File: config.mk
export PLATFORM = asap7
export DESIGN_NAME = string_job_scheduler_flat
export DESIGN_NICKNAME = d
export VERILOG_FILES = /design/src/rtl/string_hw_pkg.sv /design/src/rtl/string_job_scheduler_if.sv /design/src/rtl/string_rr_arbiter.sv /design/src/rtl/string_job_scheduler.sv /design/src/flat_wrapper.sv
export SDC_FILE = /design/constraint.sdc
export NUM_CORES = 1
export LEC_CHECK = 0
export BUFFER_PORTS_ARGS = -buffer_cell BUFx2_ASAP7_75t_R
export CAP_MARGIN = 10
export CORE_MARGIN = 1
export CORE_UTILIZATION = 50
export CORNER = BC
export CTS_BUF_LIST = BUFx8_ASAP7_75t_R BUFx16f_ASAP7_75t_R
export CTS_CLUSTER_DIAMETER = 20
export DETAILED_ROUTE_END_ITERATION = 16
export PLACE_DENSITY = 0.86
export SKIP_CTS_REPAIR_TIMING = 1
export SYNTH_ARGS = -nofsm -noshare
export SYNTH_HDL_FRONTEND = slang
export SYNTH_HIERARCHICAL = 1
export SYNTH_MINIMUM_KEEP_SIZE = 0
export SYNTH_SLANG_ARGS = --single-unit
File: constraint.sdc
# times in ps, capacitances in fF
create_clock -name clk -period 870 [get_ports clk]
set_input_delay 217.5 -clock clk [delete_from_list [all_inputs] [get_ports clk]]
set_output_delay 217.5 -clock clk [all_outputs]
set_load 2 [all_outputs]
File: src/rtl/string_hw_pkg.sv
// Shared types for the String_HW engine and its job scheduler.
package string_hw_pkg;

  localparam int STR_WORD_W  = 32;
  localparam int STR_FIELD_W = 3;

  typedef struct packed {
    logic [STR_WORD_W-1:0]  a;
    logic [STR_WORD_W-1:0]  b;
    logic [STR_FIELD_W-1:0] index;
    logic [STR_FIELD_W-1:0] length;
  } str_job_t;

  typedef enum logic [1:0] {
    ST_IDLE  = 2'd0,
    ST_RUN   = 2'd1,
    ST_RESP  = 2'd2,
    ST_DRAIN = 2'd3
  } sched_state_e;

endpackage

File: src/rtl/string_job_scheduler_if.sv
// Requester, response and engine signals of the job scheduler.
// slave: scheduler side; master: requesters plus engine side.
interface string_job_scheduler_if #(parameter int NREQ = 2);
  import string_hw_pkg::*;

  logic [NREQ-1:0]                  req_valid;
  logic [NREQ-1:0]                  req_ready;
  logic [NREQ-1:0][STR_WORD_W-1:0]  req_a;
  logic [NREQ-1:0][STR_WORD_W-1:0]  req_b;
  logic [NREQ-1:0][STR_FIELD_W-1:0] req_index;
  logic [NREQ-1:0][STR_FIELD_W-1:0] req_length;
  logic [NREQ-1:0]                  rsp_valid;
  logic [NREQ-1:0]                  rsp_ready;
  logic [STR_WORD_W-1:0]            rsp_result;
  logic                             rsp_timeout;
  logic                             eng_go;
  logic [STR_WORD_W-1:0]            eng_a;
  logic [STR_WORD_W-1:0]            eng_b;
  logic [STR_FIELD_W-1:0]           eng_index;
  logic [STR_FIELD_W-1:0]           eng_length;
  logic                             eng_done;
  logic [STR_WORD_W-1:0]            eng_result;

  modport slave (
    input  req_valid, req_a, req_b, req_index, req_length, rsp_ready, eng_done, eng_result,
    output req_ready, rsp_valid, rsp_result, rsp_timeout, eng_go, eng_a, eng_b, eng_index, eng_length
  );

  modport master (
    output req_valid, req_a, req_b, req_index, req_length, rsp_ready, eng_done, eng_result,
    input  req_ready, rsp_valid, rsp_result, rsp_timeout, eng_go, eng_a, eng_b, eng_index, eng_length
  );

endinterface

File: src/rtl/string_rr_arbiter.sv
// Combinational round-robin arbiter: search starts one past last_grant_i.
module string_rr_arbiter #(
  parameter int NREQ = 2
) (
  input  logic [NREQ-1:0]         req_i,
  input  logic [$clog2(NREQ)-1:0] last_grant_i,
  output logic [NREQ-1:0]         gnt_o,
  output logic [$clog2(NREQ)-1:0] gnt_idx_o,
  output logic                    gnt_valid_o
);

  localparam int IDX_W = $clog2(NREQ);

  logic [IDX_W-1:0] cand_s;

  // Walk candidates farthest-first so the nearest requester after last_grant_i wins.
  always_comb begin
    gnt_o       = '0;
    gnt_idx_o   = '0;
    gnt_valid_o = 1'b0;
    cand_s      = '0;
    for (int off = NREQ; off >= 1; off--) begin
      cand_s = IDX_W'((int'(last_grant_i) + off) % NREQ);
      if (req_i[cand_s]) begin
        gnt_o         = '0;
        gnt_o[cand_s] = 1'b1;
        gnt_idx_o     = cand_s;
        gnt_valid_o   = 1'b1;
      end else begin
        gnt_valid_o = gnt_valid_o;
      end
    end
  end

endmodule

File: src/rtl/string_job_scheduler.sv
// Shares one String_HW engine between NREQ requesters, round-robin.
// Optional RUN watchdog: define STRSCHED_TIMEOUT_EN.
module string_job_scheduler
  import string_hw_pkg::*;
#(
  parameter int NREQ           = 2,
  parameter int TIMEOUT_CYCLES = 255
) (
  input  logic                   clk,
  input  logic                   reset,
  string_job_scheduler_if.slave  sif
);

  localparam int IDX_W = $clog2(NREQ);

  sched_state_e     state_q, state_d;
  logic [IDX_W-1:0] last_grant_q, last_grant_d;
  logic [IDX_W-1:0] grant_q, grant_d;
  str_job_t         job_q, job_d;
  logic [STR_WORD_W-1:0] result_q, result_d;
  logic             timeout_q, timeout_d;

  logic [NREQ-1:0]  arb_gnt_s;
  logic [IDX_W-1:0] arb_idx_s;
  logic             arb_any_s;
  logic             timeout_hit_s;
  logic [NREQ-1:0]  req_ready_s;
  logic [NREQ-1:0]  rsp_valid_s;
  logic             eng_go_s;

  string_rr_arbiter #(.NREQ(NREQ)) u_arb (
    .req_i       (sif.req_valid),
    .last_grant_i(last_grant_q),
    .gnt_o       (arb_gnt_s),
    .gnt_idx_o   (arb_idx_s),
    .gnt_valid_o (arb_any_s)
  );

`ifdef STRSCHED_TIMEOUT_EN
  localparam logic [15:0] TLIMIT = 16'(TIMEOUT_CYCLES - 1);
  logic [15:0] tcnt_q, tcnt_d;

  // RUN-cycle counter; held at zero outside RUN so it is clear on entry.
  always_comb begin
    tcnt_d = 16'd0;
    if (state_q == ST_RUN) tcnt_d = tcnt_q + 16'd1;
    else                   tcnt_d = 16'd0;
  end

  // Counter register.
  always_ff @(posedge clk or posedge reset) begin
    if (reset) tcnt_q <= 16'd0;
    else       tcnt_q <= tcnt_d;
  end

  assign timeout_hit_s = (state_q == ST_RUN) && (tcnt_q == TLIMIT);
`else
  // Without the watchdog RUN waits forever; the limit parameter is inert.
  assign timeout_hit_s = (TIMEOUT_CYCLES < 0);
`endif

  // Next-state, job latch and handshake outputs.
  always_comb begin
    state_d      = state_q;
    last_grant_d = last_grant_q;
    grant_d      = grant_q;
    job_d        = job_q;
    result_d     = result_q;
    timeout_d    = timeout_q;
    req_ready_s  = '0;
    rsp_valid_s  = '0;
    eng_go_s     = 1'b0;
    case (state_q)
      ST_IDLE: begin
        if (!reset) req_ready_s = arb_gnt_s;
        else        req_ready_s = '0;
        if (arb_any_s) begin
          job_d.a      = sif.req_a[arb_idx_s];
          job_d.b      = sif.req_b[arb_idx_s];
          job_d.index  = sif.req_index[arb_idx_s];
          job_d.length = sif.req_length[arb_idx_s];
          grant_d      = arb_idx_s;
          last_grant_d = arb_idx_s;
          state_d      = ST_RUN;
        end else begin
          state_d = ST_IDLE;
        end
      end
      ST_RUN: begin
        eng_go_s = 1'b1;
        // A done arriving on the limit cycle takes precedence over the abort.
        if (sif.eng_done) begin
          result_d  = sif.eng_result;
          timeout_d = 1'b0;
          state_d   = ST_RESP;
        end else if (timeout_hit_s) begin
          result_d  = '0;
          timeout_d = 1'b1;
          state_d   = ST_RESP;
        end else begin
          state_d = ST_RUN;
        end
      end
      ST_RESP: begin
        rsp_valid_s[grant_q] = 1'b1;
        if (sif.rsp_ready[grant_q]) state_d = ST_DRAIN;
        else                        state_d = ST_RESP;
      end
      ST_DRAIN: begin
        // Wait for the engine to drop done so the next go is a clean rising level.
        if (!sif.eng_done) state_d = ST_IDLE;
        else               state_d = ST_DRAIN;
      end
      default: begin
        state_d = ST_IDLE;
      end
    endcase
  end

  // State and datapath registers.
  always_ff @(posedge clk or posedge reset) begin
    if (reset) begin
      state_q      <= ST_IDLE;
      last_grant_q <= IDX_W'(NREQ - 1);
      grant_q      <= '0;
      job_q        <= '0;
      result_q     <= '0;
      timeout_q    <= 1'b0;
    end else begin
      state_q      <= state_d;
      last_grant_q <= last_grant_d;
      grant_q      <= grant_d;
      job_q        <= job_d;
      result_q     <= result_d;
      timeout_q    <= timeout_d;
    end
  end

  assign sif.req_ready   = req_ready_s;
  assign sif.rsp_valid   = rsp_valid_s;
  assign sif.eng_go      = eng_go_s;
  assign sif.rsp_result  = result_q;
  assign sif.rsp_timeout = timeout_q;
  assign sif.eng_a       = job_q.a;
  assign sif.eng_b       = job_q.b;
  assign sif.eng_index   = job_q.index;
  assign sif.eng_length  = job_q.length;

endmodule

File: src/flat_wrapper.sv
// flat-port wrapper written by rule: the top's interface ports become plain ports
module string_job_scheduler_flat import string_hw_pkg::*;
#(
  parameter int NREQ           = 2,
  parameter int TIMEOUT_CYCLES = 255
)
  (clk, reset, sif_req_valid, sif_req_a, sif_req_b, sif_req_index, sif_req_length, sif_rsp_ready, sif_eng_done, sif_eng_result, sif_req_ready, sif_rsp_valid, sif_rsp_result, sif_rsp_timeout, sif_eng_go, sif_eng_a, sif_eng_b, sif_eng_index, sif_eng_length);
  string_job_scheduler_if #(.NREQ(NREQ)) sif_i ();
  input  logic clk;
  input  logic reset;
  input wire logic [$bits(sif_i.req_valid)-1:0] sif_req_valid;
  input wire logic [$bits(sif_i.req_a)-1:0] sif_req_a;
  input wire logic [$bits(sif_i.req_b)-1:0] sif_req_b;
  input wire logic [$bits(sif_i.req_index)-1:0] sif_req_index;
  input wire logic [$bits(sif_i.req_length)-1:0] sif_req_length;
  input wire logic [$bits(sif_i.rsp_ready)-1:0] sif_rsp_ready;
  input wire logic [$bits(sif_i.eng_done)-1:0] sif_eng_done;
  input wire logic [$bits(sif_i.eng_result)-1:0] sif_eng_result;
  output wire logic [$bits(sif_i.req_ready)-1:0] sif_req_ready;
  output wire logic [$bits(sif_i.rsp_valid)-1:0] sif_rsp_valid;
  output wire logic [$bits(sif_i.rsp_result)-1:0] sif_rsp_result;
  output wire logic [$bits(sif_i.rsp_timeout)-1:0] sif_rsp_timeout;
  output wire logic [$bits(sif_i.eng_go)-1:0] sif_eng_go;
  output wire logic [$bits(sif_i.eng_a)-1:0] sif_eng_a;
  output wire logic [$bits(sif_i.eng_b)-1:0] sif_eng_b;
  output wire logic [$bits(sif_i.eng_index)-1:0] sif_eng_index;
  output wire logic [$bits(sif_i.eng_length)-1:0] sif_eng_length;
  assign sif_i.req_valid = sif_req_valid;
  assign sif_i.req_a = sif_req_a;
  assign sif_i.req_b = sif_req_b;
  assign sif_i.req_index = sif_req_index;
  assign sif_i.req_length = sif_req_length;
  assign sif_i.rsp_ready = sif_rsp_ready;
  assign sif_i.eng_done = sif_eng_done;
  assign sif_i.eng_result = sif_eng_result;
  assign sif_req_ready = sif_i.req_ready;
  assign sif_rsp_valid = sif_i.rsp_valid;
  assign sif_rsp_result = sif_i.rsp_result;
  assign sif_rsp_timeout = sif_i.rsp_timeout;
  assign sif_eng_go = sif_i.eng_go;
  assign sif_eng_a = sif_i.eng_a;
  assign sif_eng_b = sif_i.eng_b;
  assign sif_eng_index = sif_i.eng_index;
  assign sif_eng_length = sif_i.eng_length;
  string_job_scheduler #(.NREQ(NREQ), .TIMEOUT_CYCLES(TIMEOUT_CYCLES)) u_core (.clk(clk), .reset(reset), .sif(sif_i));
endmodule
File: asap7_excerpts/config.mk
# Excerpt of asap7/config.mk
# A value set with ?= is a default, which the design's own settings replace.
export DONT_USE_CELLS          = *x1p*_ASAP7* *xp*_ASAP7*
export DONT_USE_CELLS          += SDF* ICG*
export MIN_ROUTING_LAYER       ?= M2
export MIN_CLK_ROUTING_LAYER   ?= M4
export MAX_ROUTING_LAYER       ?= M7
File: asap7_excerpts/tech.lef
# Excerpt of asap7/lef/asap7_tech_1x_201209.lef
LAYER M2
  TYPE ROUTING ;
  DIRECTION HORIZONTAL ;
  WIDTH 0.018 ;
  PITCH 0.045 0.036 ;
END M2
LAYER M3
  TYPE ROUTING ;
  DIRECTION VERTICAL ;
  PITCH 0.036 ;
  WIDTH 0.018 ;
END M3
LAYER M4
  TYPE ROUTING ;
  DIRECTION HORIZONTAL ;
  PITCH 0.048 ;
  WIDTH 0.024 ;
END M4
LAYER M5
  TYPE ROUTING ;
  DIRECTION VERTICAL ;
  PITCH 0.048 ;
  WIDTH 0.024 ;
END M5
LAYER M6
  TYPE ROUTING ;
  DIRECTION HORIZONTAL ;
  PITCH 0.064 ;
  WIDTH 0.032 ;
END M6
LAYER M7
  TYPE ROUTING ;
  DIRECTION VERTICAL ;
  PITCH 0.064 ;
  WIDTH 0.032 ;
  TYPE ROUTING ;
  DIRECTION VERTICAL ;
END M7
# Excerpt of asap7/lef/asap7sc7p5t_28_R_1x_220121a.lef
SITE asap7sc7p5t
  CLASS CORE ;
  SIZE 0.054 BY 0.270 ;
END asap7sc7p5t
File: asap7_excerpts/setRC.tcl
# Excerpt of asap7/setRC.tcl
# kohm/um and fF/um, for estimates until the routed wires are extracted.
set_layer_rc -layer M2 -resistance 4.62311E-02 -capacitance 1.84542E-01
set_layer_rc -layer M3 -resistance 3.63251E-02 -capacitance 1.53955E-01
set_layer_rc -layer M4 -resistance 2.03083E-02 -capacitance 1.89434E-01
set_layer_rc -layer M5 -resistance 1.93005E-02 -capacitance 1.71593E-01
set_layer_rc -layer M6 -resistance 1.18619E-02 -capacitance 1.76146E-01
set_layer_rc -layer M7 -resistance 1.25311E-02 -capacitance 1.47030E-01
set_wire_rc -signal -resistance 3.23151E-02 -capacitance 1.73323E-01
set_wire_rc -clock -resistance 5.13971E-02 -capacitance 1.44549E-01
File: asap7_excerpts/cells.lib
/* An excerpt, not the whole library; the values are those that the flow read. Cells: for some kinds
   of gate, the type with the most instances after synthesis of the first run. Some cells of the
   worst setup path after synthesis of the first run are included. Delay tables are given for some
   arcs of that path, cut to the rows and columns near its slews and loads. Further tables are
   examples, with their first few index points only. All files have the units and conditions of the
   first. Everything else is left out. */
/* asap7/lib/NLDM/asap7sc7p5t_AO_RVT_FF_nldm_211120.lib.gz */
library (asap7sc7p5t_AO_RVT_FF_nldm_211120) {
  delay_model : table_lookup;
  capacitive_load_unit (1,ff);
  leakage_power_unit : "1pW";
  time_unit : "1ps";
  voltage_unit : "1V";
  nom_temperature : 0;
  nom_voltage : 0.77;
  operating_conditions (PVT_0P77V_0C) {
    process : 1;
    temperature : 0;
    voltage : 0.77;
  }
  power_lut_template (power_template_7x7_x1) {
    variable_1 : input_transition_time;
    variable_2 : total_output_net_capacitance;
  }
  cell (AOI21x1_ASAP7_75t_R) {
    area : 0.11664;
    leakage_power () {
      value : 80.7926;
    }
    pin (Y) {
      direction : output;
      function : "(!A1 * !B) + (!A2 * !B)";
      internal_power () {
        related_pin : "B";
        when : "(!A1 * !A2)";
        rise_power (power_template_7x7_x1) {
          index_1 ("5, 10");
          index_2 ("0.36, 0.72, 1.44");
          values ( \
            "0.3248, 0.329582, 0.334552", \
            "0.319334, 0.321987, 0.326667" \
          );
        }
      }
    }
    pin (A1) {
      direction : input;
      capacitance : 1.23979;
      rise_capacitance : 1.22328;
      fall_capacitance : 1.23979;
    }
    pin (A2) {
      direction : input;
      capacitance : 1.08977;
      rise_capacitance : 1.08884;
      fall_capacitance : 1.08977;
    }
    pin (B) {
      direction : input;
      capacitance : 1.24162;
      rise_capacitance : 1.24162;
      fall_capacitance : 1.23913;
    }
  }
}
/* asap7/lib/NLDM/asap7sc7p5t_INVBUF_RVT_FF_nldm_220122.lib.gz */
library (asap7sc7p5t_INVBUF_RVT_FF_nldm_211120) {
  lu_table_template (delay_template_7x7_x1) {
    variable_1 : input_net_transition;
    variable_2 : total_output_net_capacitance;
  }
  cell (INVx1_ASAP7_75t_R) {
    area : 0.04374;
    leakage_power () {
      value : 32.6162;
    }
    pin (Y) {
      direction : output;
      function : "!A";
      timing () {
        related_pin : "A";
        timing_sense : negative_unate;
        timing_type : combinational;
        cell_rise (delay_template_7x7_x1) {
          index_1 ("5, 10");
          index_2 ("23.04, 46.08");
          values ( \
            "63.8098, 124.057", \
            "65.3812, 125.717" \
          );
        }
      }
    }
    pin (A) {
      direction : input;
      capacitance : 0.683716;
      rise_capacitance : 0.683678;
      fall_capacitance : 0.683716;
    }
  }
}
/* asap7/lib/NLDM/asap7sc7p5t_SIMPLE_RVT_FF_nldm_211120.lib.gz */
library (asap7sc7p5t_SIMPLE_RVT_FF_nldm_250407) {
  lu_table_template (delay_template_7x7) {
    variable_1 : input_net_transition;
    variable_2 : total_output_net_capacitance;
  }
  cell (AND4x1_ASAP7_75t_R) {
    area : 0.10206;
    pin (Y) {
      direction : output;
      function : "(A * B * C * D)";
      timing () {
        related_pin : "C";
        timing_sense : positive_unate;
        timing_type : combinational;
        cell_rise (delay_template_7x7) {
          index_1 ("160, 320");
          index_2 ("0.72, 1.44, 2.88, 5.76");
          values ( \
            "34.3787, 37.5717, 42.7477, 51.4943", \
            "41.9928, 45.6135, 51.1884, 60.309" \
          );
        }
      }
    }
    pin (A) {
      direction : input;
      capacitance : 0.65759;
      rise_capacitance : 0.656388;
      fall_capacitance : 0.65759;
    }
    pin (B) {
      direction : input;
      capacitance : 0.613859;
      rise_capacitance : 0.613859;
      fall_capacitance : 0.603316;
    }
    pin (C) {
      direction : input;
      capacitance : 0.612111;
      rise_capacitance : 0.612111;
      fall_capacitance : 0.600632;
    }
    pin (D) {
      direction : input;
      capacitance : 0.630056;
      rise_capacitance : 0.630056;
      fall_capacitance : 0.617848;
    }
  }
  cell (NAND2x1_ASAP7_75t_R) {
    area : 0.08748;
    cell_leakage_power : 73.0228;
    leakage_power () {
      value : 73.0228;
    }
    pin (Y) {
      direction : output;
      function : "(!A) + (!B)";
    }
    pin (A) {
      direction : input;
      capacitance : 1.07898;
      rise_capacitance : 1.07898;
      fall_capacitance : 1.04531;
    }
    pin (B) {
      direction : input;
      capacitance : 1.08055;
      rise_capacitance : 1.07894;
      fall_capacitance : 1.08055;
    }
  }
}
/* asap7/lib/NLDM/asap7sc7p5t_SEQ_RVT_FF_nldm_220123.lib */
library (asap7sc7p5t_SEQ_RVT_FF_nldm_220123) {
  power_lut_template (passive_power_template_7x1) {
    variable_1 : input_transition_time;
  }
  cell (DFFASRHQNx1_ASAP7_75t_R) {
    area : 0.37908;
    leakage_power () {
      value : 190.671;
    }
    pin (QN) {
      direction : output;
      function : "IQN";
    }
    pin (CLK) {
      direction : input;
      capacitance : 0.503152;
      rise_capacitance : 0.503152;
      fall_capacitance : 0.502958;
      internal_power () {
        when : "(!D * !RESETN * !SETN * !QN)";
        rise_power (passive_power_template_7x1) {
          index_1 ("5, 10");
          values ( \
            "0.3345, 0.32966" \
          );
        }
      }
    }
    pin (D) {
      direction : input;
      capacitance : 0.623429;
      rise_capacitance : 0.623429;
      fall_capacitance : 0.620511;
    }
    pin (RESETN) {
      direction : input;
      capacitance : 0.802909;
      rise_capacitance : 0.802909;
      fall_capacitance : 0.800303;
    }
    pin (SETN) {
      direction : input;
      capacitance : 1.16446;
      rise_capacitance : 1.16211;
      fall_capacitance : 1.16446;
    }
    ff (IQN,IQNN) {
      clear : "!SETN";
      clocked_on : "CLK";
      next_state : "!D";
      preset : "!RESETN";
    }
  }
}
== The excerpt's cells in the synthesized netlist of the first run ==
Cells by type
  INVx1: number 209, area 9.142 um^2
  DFFASRHQNx1: number 106, area 40.182 um^2
  AOI21x1: number 105, area 12.247 um^2
  NAND2x1: number 71, area 6.211 um^2
  AND4x1: number 34, area 3.470 um^2
  other types (20): number 135, area 14.507 um^2
  all cells: number 660, area 85.760 um^2

== Worst setup path after synthesis of the first run, arc by arc ==
No wires, ideal clock.
Launch
  path kind: input to output
  arrival at the input port: 217.5 ps
Arcs
  INVx1: arc A -> Y, edges fall -> rise, input slew 0.0 ps, load 86.71 fF, cell delay 228.5 ps, arrival at the output 446.0 ps
  AND4x1: arc C -> Y, edges rise -> rise, input slew 513.6 ps, load 2.00 fF, cell delay 57.7 ps, arrival at the output 503.7 ps
At the end point
  arrival: 503.7 ps
  data required time: 652.5 ps
  path slack: 148.8 ps

==> reports/metrics.cfg, run 1 <==
[final_layout]
mostFrequentLayoutCells = BUFx2, INVx1, DFFASRHQNx1, TIEHIx1, AOI21x1
nets = 1197
synthToLayoutAreaGrowth_pct = 31.62
n_antenna_cell = 0
layout_commonest_cell = BUFx2
layout-drive-gt1-share = 0.3773

[clock_tree]
ctsRootBufferMaster = BUFx8
cts_buffers = 9
path_clk_slew_ps = 16
numClockSinks = 106
cts_max_level = 3
cts_tree = done
insertion_delay_ps = 43
cts_buffer_depth = 2

[sta]
maxSlewViolCount = 116
finalCriticalPeriod_ps = 576.4
slew_headroom = -0.9275
rsz0062_at_grt = false
fin_ws_ps = 293.6
tightest_slew_ps = 616.8
clock_skew_ps = 3.686
timing.fmax_mhz = 1735
setup_violations = 0
finalCritPeriodShare = 0.6625
setup_tns_ps = 0
hold_viol = 0

[worst_setup_path]
required_ps = 653
critPathMaxFanout = 53
cpPeakStageDelay_ps = 57
crit_buf_inv = 3
cp-end-kind = output port
critical-path-top-delay-family = buffers and inverters
path_cells = BUFx2, INVx2, AND4x1, BUFx2
r2r-end = u_core/sif.eng_b[7]
ff2ff_setup_slack_ps = 470
crit_type = input pin to output port
crit_path_frequent_cell = BUFx2
regToRegStartpoint = u_core/last_grant_q
slowest_stage = INVx2
reg2reg_depth = 6
start_kind = input pin
critPathArrivalTime_ps = 359

[logic_synthesis]
netlist_instances = 660
ys_seq_elements = 106
synth.avg_cell_area_um2 = 0.1299
ys_top_cells_by_area = DFFASRHQNx1, AOI21x1, INVx1
synth_cell_types = 25
ys_warn_count = 34
yosysSeqAreaShare = 0.4685
syn_area_um2 = 85.76
yosys.area.top_type_share = 0.4685
synth_area_leader_cell = DFFASRHQNx1

[placed_design]
port_buffers = 285
gp_congestion = 0.5786
dpl_worst_slack_ps = 296.1
dp_hpwl_um = 1534

[die]
pin_count = 287
die_x_um = 15.10
initial_core_util = 0.5064
dieHeight_um = 15.10
rows = 48
dieArea_um2 = 227.9
core_um2 = 169.4

[min_path]
min_path_type = flop to flop
holdPathStages = 1
holdCritStartpoint = u_core/sif.eng_b[20]
min_to = u_core/sif.eng_b[20]

[routing]
drt_iter0_markers = 211
dr.pass1.iters = 3
wl_um = 2008
routed_via_density = 6.162
drcViolationCount = 0
ant_nets = 0
wire_per_inst_um = 1.794
vias = 6895

[global_routing]
grt_pass1_wl_um = 3156
grt_usage = 0.1072
gr-total-overflow = 0
grt_pass1_vias = 6455
grt_max_degree = 143

[power]
vdd_drop_max_v = 0.002520
leakage_uw = 0.05604
power_density_mw_per_mm2 = 8817

[status]
violations = max-slew violations
status = complete, but fails checks

[run]
maxCapViolCount = 0

## power by group
part	switching (µW)	total, µW	internal [µW]
Clock	68.5	121	52.4
Combinational	237	458	220
Sequential	88.5	417	328
## cells in the mapped netlist, drive strengths merged
master     number
INV           211
DFFASRHQN     106
AOI21         105
NAND2          71
OA211          70
BUF            48
AND4           34
AND3            3
OA21            2
AND2            1
AO21            1
AO221           1
NAND3           1
NOR2            1
OR2             1
OR3             1
TIEHI           1
TIELO           1
XOR2            1
## kinds of logic (layout without fill, tap and decap cells)
group | count (synthesis) | count (layout) | synth area share
compound gates | 179 | 179 | 0.2431
xor+xnor | 1 | 1 | 0.001870
buf+inv | 259 | 517 | 0.1603
flops | 106 | 106 | 0.4685
other cells | 2 | 107 | 0.001020
simple gates | 113 | 113 | 0.1251
## per-layer routing
metal	up-vias	routed length [µm]	GRT usage
M1	2654	-	-
M2	3534	657	0.2293
M3	534	910	0.1974
M4	173	257	0.04608
M5	0	182	0.06023
M6	0	0	0
M7	-	0	0
## metrics by stage
step	instance area [µm²]	total power, µW	hold slack (ps)	utilization	instances
final	112.9	995.3	39.26	0.6665	1119
after global routing	112.9	1023	39.88	0.6665	1119
after CTS	112.4	985.6	39.60	0.6636	1117
after detailed placement	109.8	868.9	39.27	0.6482	1101
after global placement	109.8	861.0	39.09	0.6482	1101
after floorplan	90.35	735.1	38.04	-	765
## state kept, by name, summed over array words and instances, names as in the netlist
register	count
u_core/sif.eng_a	32
u_core/state_q	2
u_core/sif.rsp_result	32
u_core/grant_q	1
u_core/last_grant_q	1
u_core/sif.eng_b	32
u_core/sif.eng_length	3
u_core/sif.eng_index	3
## layout make-up
cell class | instances | area [µm²]
fill | 918 | 56.48
sequential | 106 | 40.18
multi-input combinational | 293 | 31.74
timing repair buffer | 290 | 21.59
inverter | 211 | 9.273
tie | 107 | 4.680
tap | 96 | 2.799
clock buffer | 9 | 1.575
clock inverter | 7 | 1.035
## worst max-delay path by stage
stage | from | end | slack (ps) | cells after the start
floorplan | reset | sif_req_ready[1] | 149 | 2
global placement | reset | sif_req_ready[1] | 294 | 4
detailed placement | reset | sif_req_ready[1] | 296 | 4
CTS | reset | sif_req_ready[1] | 296 | 4
global route | reset | sif_req_ready[1] | 287 | 4
finish | reset | sif_req_ready[1] | 294 | 4
No activity file was read; power rests on OpenSTA's default activity.
==> run 2: changes to the inputs <==
--- a/config.mk
+++ b/config.mk
@@ -8,12 +8,12 @@
 export BUFFER_PORTS_ARGS = -buffer_cell BUFx2_ASAP7_75t_R
 export CAP_MARGIN = 10
 export CORE_MARGIN = 1
-export CORE_UTILIZATION = 50
+export CORE_UTILIZATION = 45
 export CORNER = BC
 export CTS_BUF_LIST = BUFx8_ASAP7_75t_R BUFx16f_ASAP7_75t_R
 export CTS_CLUSTER_DIAMETER = 20
 export DETAILED_ROUTE_END_ITERATION = 16
-export PLACE_DENSITY = 0.86
+export PLACE_DENSITY = 0.82
 export SKIP_CTS_REPAIR_TIMING = 1
 export SYNTH_ARGS = -nofsm -noshare
 export SYNTH_HDL_FRONTEND = slang
==> constraint.sdc (replaced) <==
# times in ps, capacitances in fF
create_clock -name clk -period 520 [get_ports clk]
set_input_delay 130 -clock clk [delete_from_list [all_inputs] [get_ports clk]]
set_output_delay 130 -clock clk [all_outputs]
set_load 2 [all_outputs]
==> reports/metrics.cfg, run 2 (synthesis results as in run 1) <==
[status]
status = complete, no violations

[global_routing]
grt_pass1_wl_um = 3074
use_m2 = 0.1964
top_usage_layer = M2
grt_usage = 0.09505
gr-total-overflow = 0
grt_max_degree = 142
m4_usage = 0.04627
grt_pass1_vias = 6442
use_m3 = 0.1788

[routing]
wl_m4_um = 275
wl_um = 1977
wl_m3_um = 890
dr.pass1.iters = 3
routed_via_density = 6.065
m2Wirelength_um = 642
drt_iter0_markers = 227
vias = 6817
ant_nets = 0
wire_per_inst_um = 1.759
drcViolationCount = 0

[power]
power_density_mw_per_mm2 = 14500
vdd_drop_max_v = 0.003953
p_sw_frac = 0.4025
pwr-share-comb = 0.458
p_seq_frac = 0.415
power.internal_uw = 984.3
total_power_uw = 1647
clkPwrFrac = 0.127
p_switching_uw = 663.0
leakage_uw = 0.05580

[clock_tree]
cts_buffers = 9
cts_tree = done
cts_max_level = 3
numClockSinks = 106
cts_buffer_depth = 2
path_clk_slew_ps = 19
insertion_delay_ps = 44
ctsRootBufferMaster = BUFx8

[die]
core_um2 = 185.9
die_x_um = 15.80
dieHeight_um = 15.80
rows = 50
pin_count = 287
dieArea_um2 = 249.8
initial_core_util = 0.4613

[worst_setup_path]
ff2ff_setup_slack_ps = 209
required_ps = 390
critPathMaxFanout = 34
crit_type = flop to output port
reg2reg_depth = 6
r2r-end = u_core/sif.eng_a[3]
regToRegStartpoint = u_core/last_grant_q
start_kind = flop
critPathArrivalTime_ps = 225
cp-end-kind = output port

[min_path]
holdCritStartpoint = u_core/sif.eng_a[4]
min_path_type = flop to flop
min_to = u_core/sif.eng_a[4]
holdPathStages = 1

[sta]
setup_tns_ps = 0
clock_skew_ps = 4.151
timing.fmax_mhz = 2819
hold_viol = 0
rsz0062_at_grt = false
setup_violations = 0
timing.hold.ws_ps = 39.23
fin_ws_ps = 165.2
tightest_slew_ps = 225.9
maxSlewViolCount = 0
finalCritPeriodShare = 0.6822
finalCriticalPeriod_ps = 354.8
slew_headroom = 0.2941

[final_layout]
layout-drive-gt1-share = 0.3779
n_antenna_cell = 0
fillers = 1007
layout_commonest_cell = BUFx2
nets = 1198
synthToLayoutAreaGrowth_pct = 32.47
mostFrequentLayoutCells = BUFx2, INVx1, DFFASRHQNx1, TIEHIx1, AOI21x1
regArea_um2 = 40.18
multiInputGateArea_um2 = 31.74

[placed_design]
gp_congestion = 0.5621
dpl_worst_slack_ps = 178.2
dp_hpwl_um = 1526
port_buffers = 285

[run]
maxCapViolCount = 0

## run 2: power groups by stage
stage	clock network (µW)	logic (µW)	registers, µW
3_3_place_gp	0	752	691
5_1_grt	219	793	694
6_report	209	755	684
3_5_place_dp	0	760	693
2_1_floorplan	0	560	668
4_1_cts	210	759	685
## run 2: worst max path at each step
stage	start	end	slack, ps
floorplan	reset	sif_req_ready[1]	100
global placement	reset	sif_req_ready[1]	179
detailed placement	reset	sif_req_ready[1]	178
CTS	u_core/state_q[0]	sif_eng_go	167
global route	u_core/state_q[0]	sif_eng_go	159
finish	u_core/state_q[0]	sif_eng_go	165
## run 2: through the flow
stage                     utilization  std cells  instance area, µm²
after floorplan                     -        765               90.37
after detailed placement       0.5927       1107               110.2
final                          0.6111       1124               113.6
after global placement         0.5927       1107               110.2
after CTS                      0.6094       1123               113.3
after global routing           0.6111       1124               113.6
## run 2: area by class of cell
cell class                 count  area share
clock buffer                   9     0.01386
clock inverter                 7     0.01348
inverter                     211     0.08162
multi-input combinational    293      0.2794
sequential                   106      0.3537
tap                          100     0.02567
tie                          107     0.04120
timing repair buffer         291      0.1911
## run 2: per-layer routing
layer  up-vias  part of all wire
M6           0                 0
M3         496              0.45
M5           0             0.085
M2        3491              0.32
M7           -                 0
M1        2656                 -
M4         174              0.14
## run 2: worst max-delay path, stage by stage (launching register included)
cell and delay (ps):
DFFASRHQNx1 76, INVx2 52, AND2x2 31, BUFx2 15
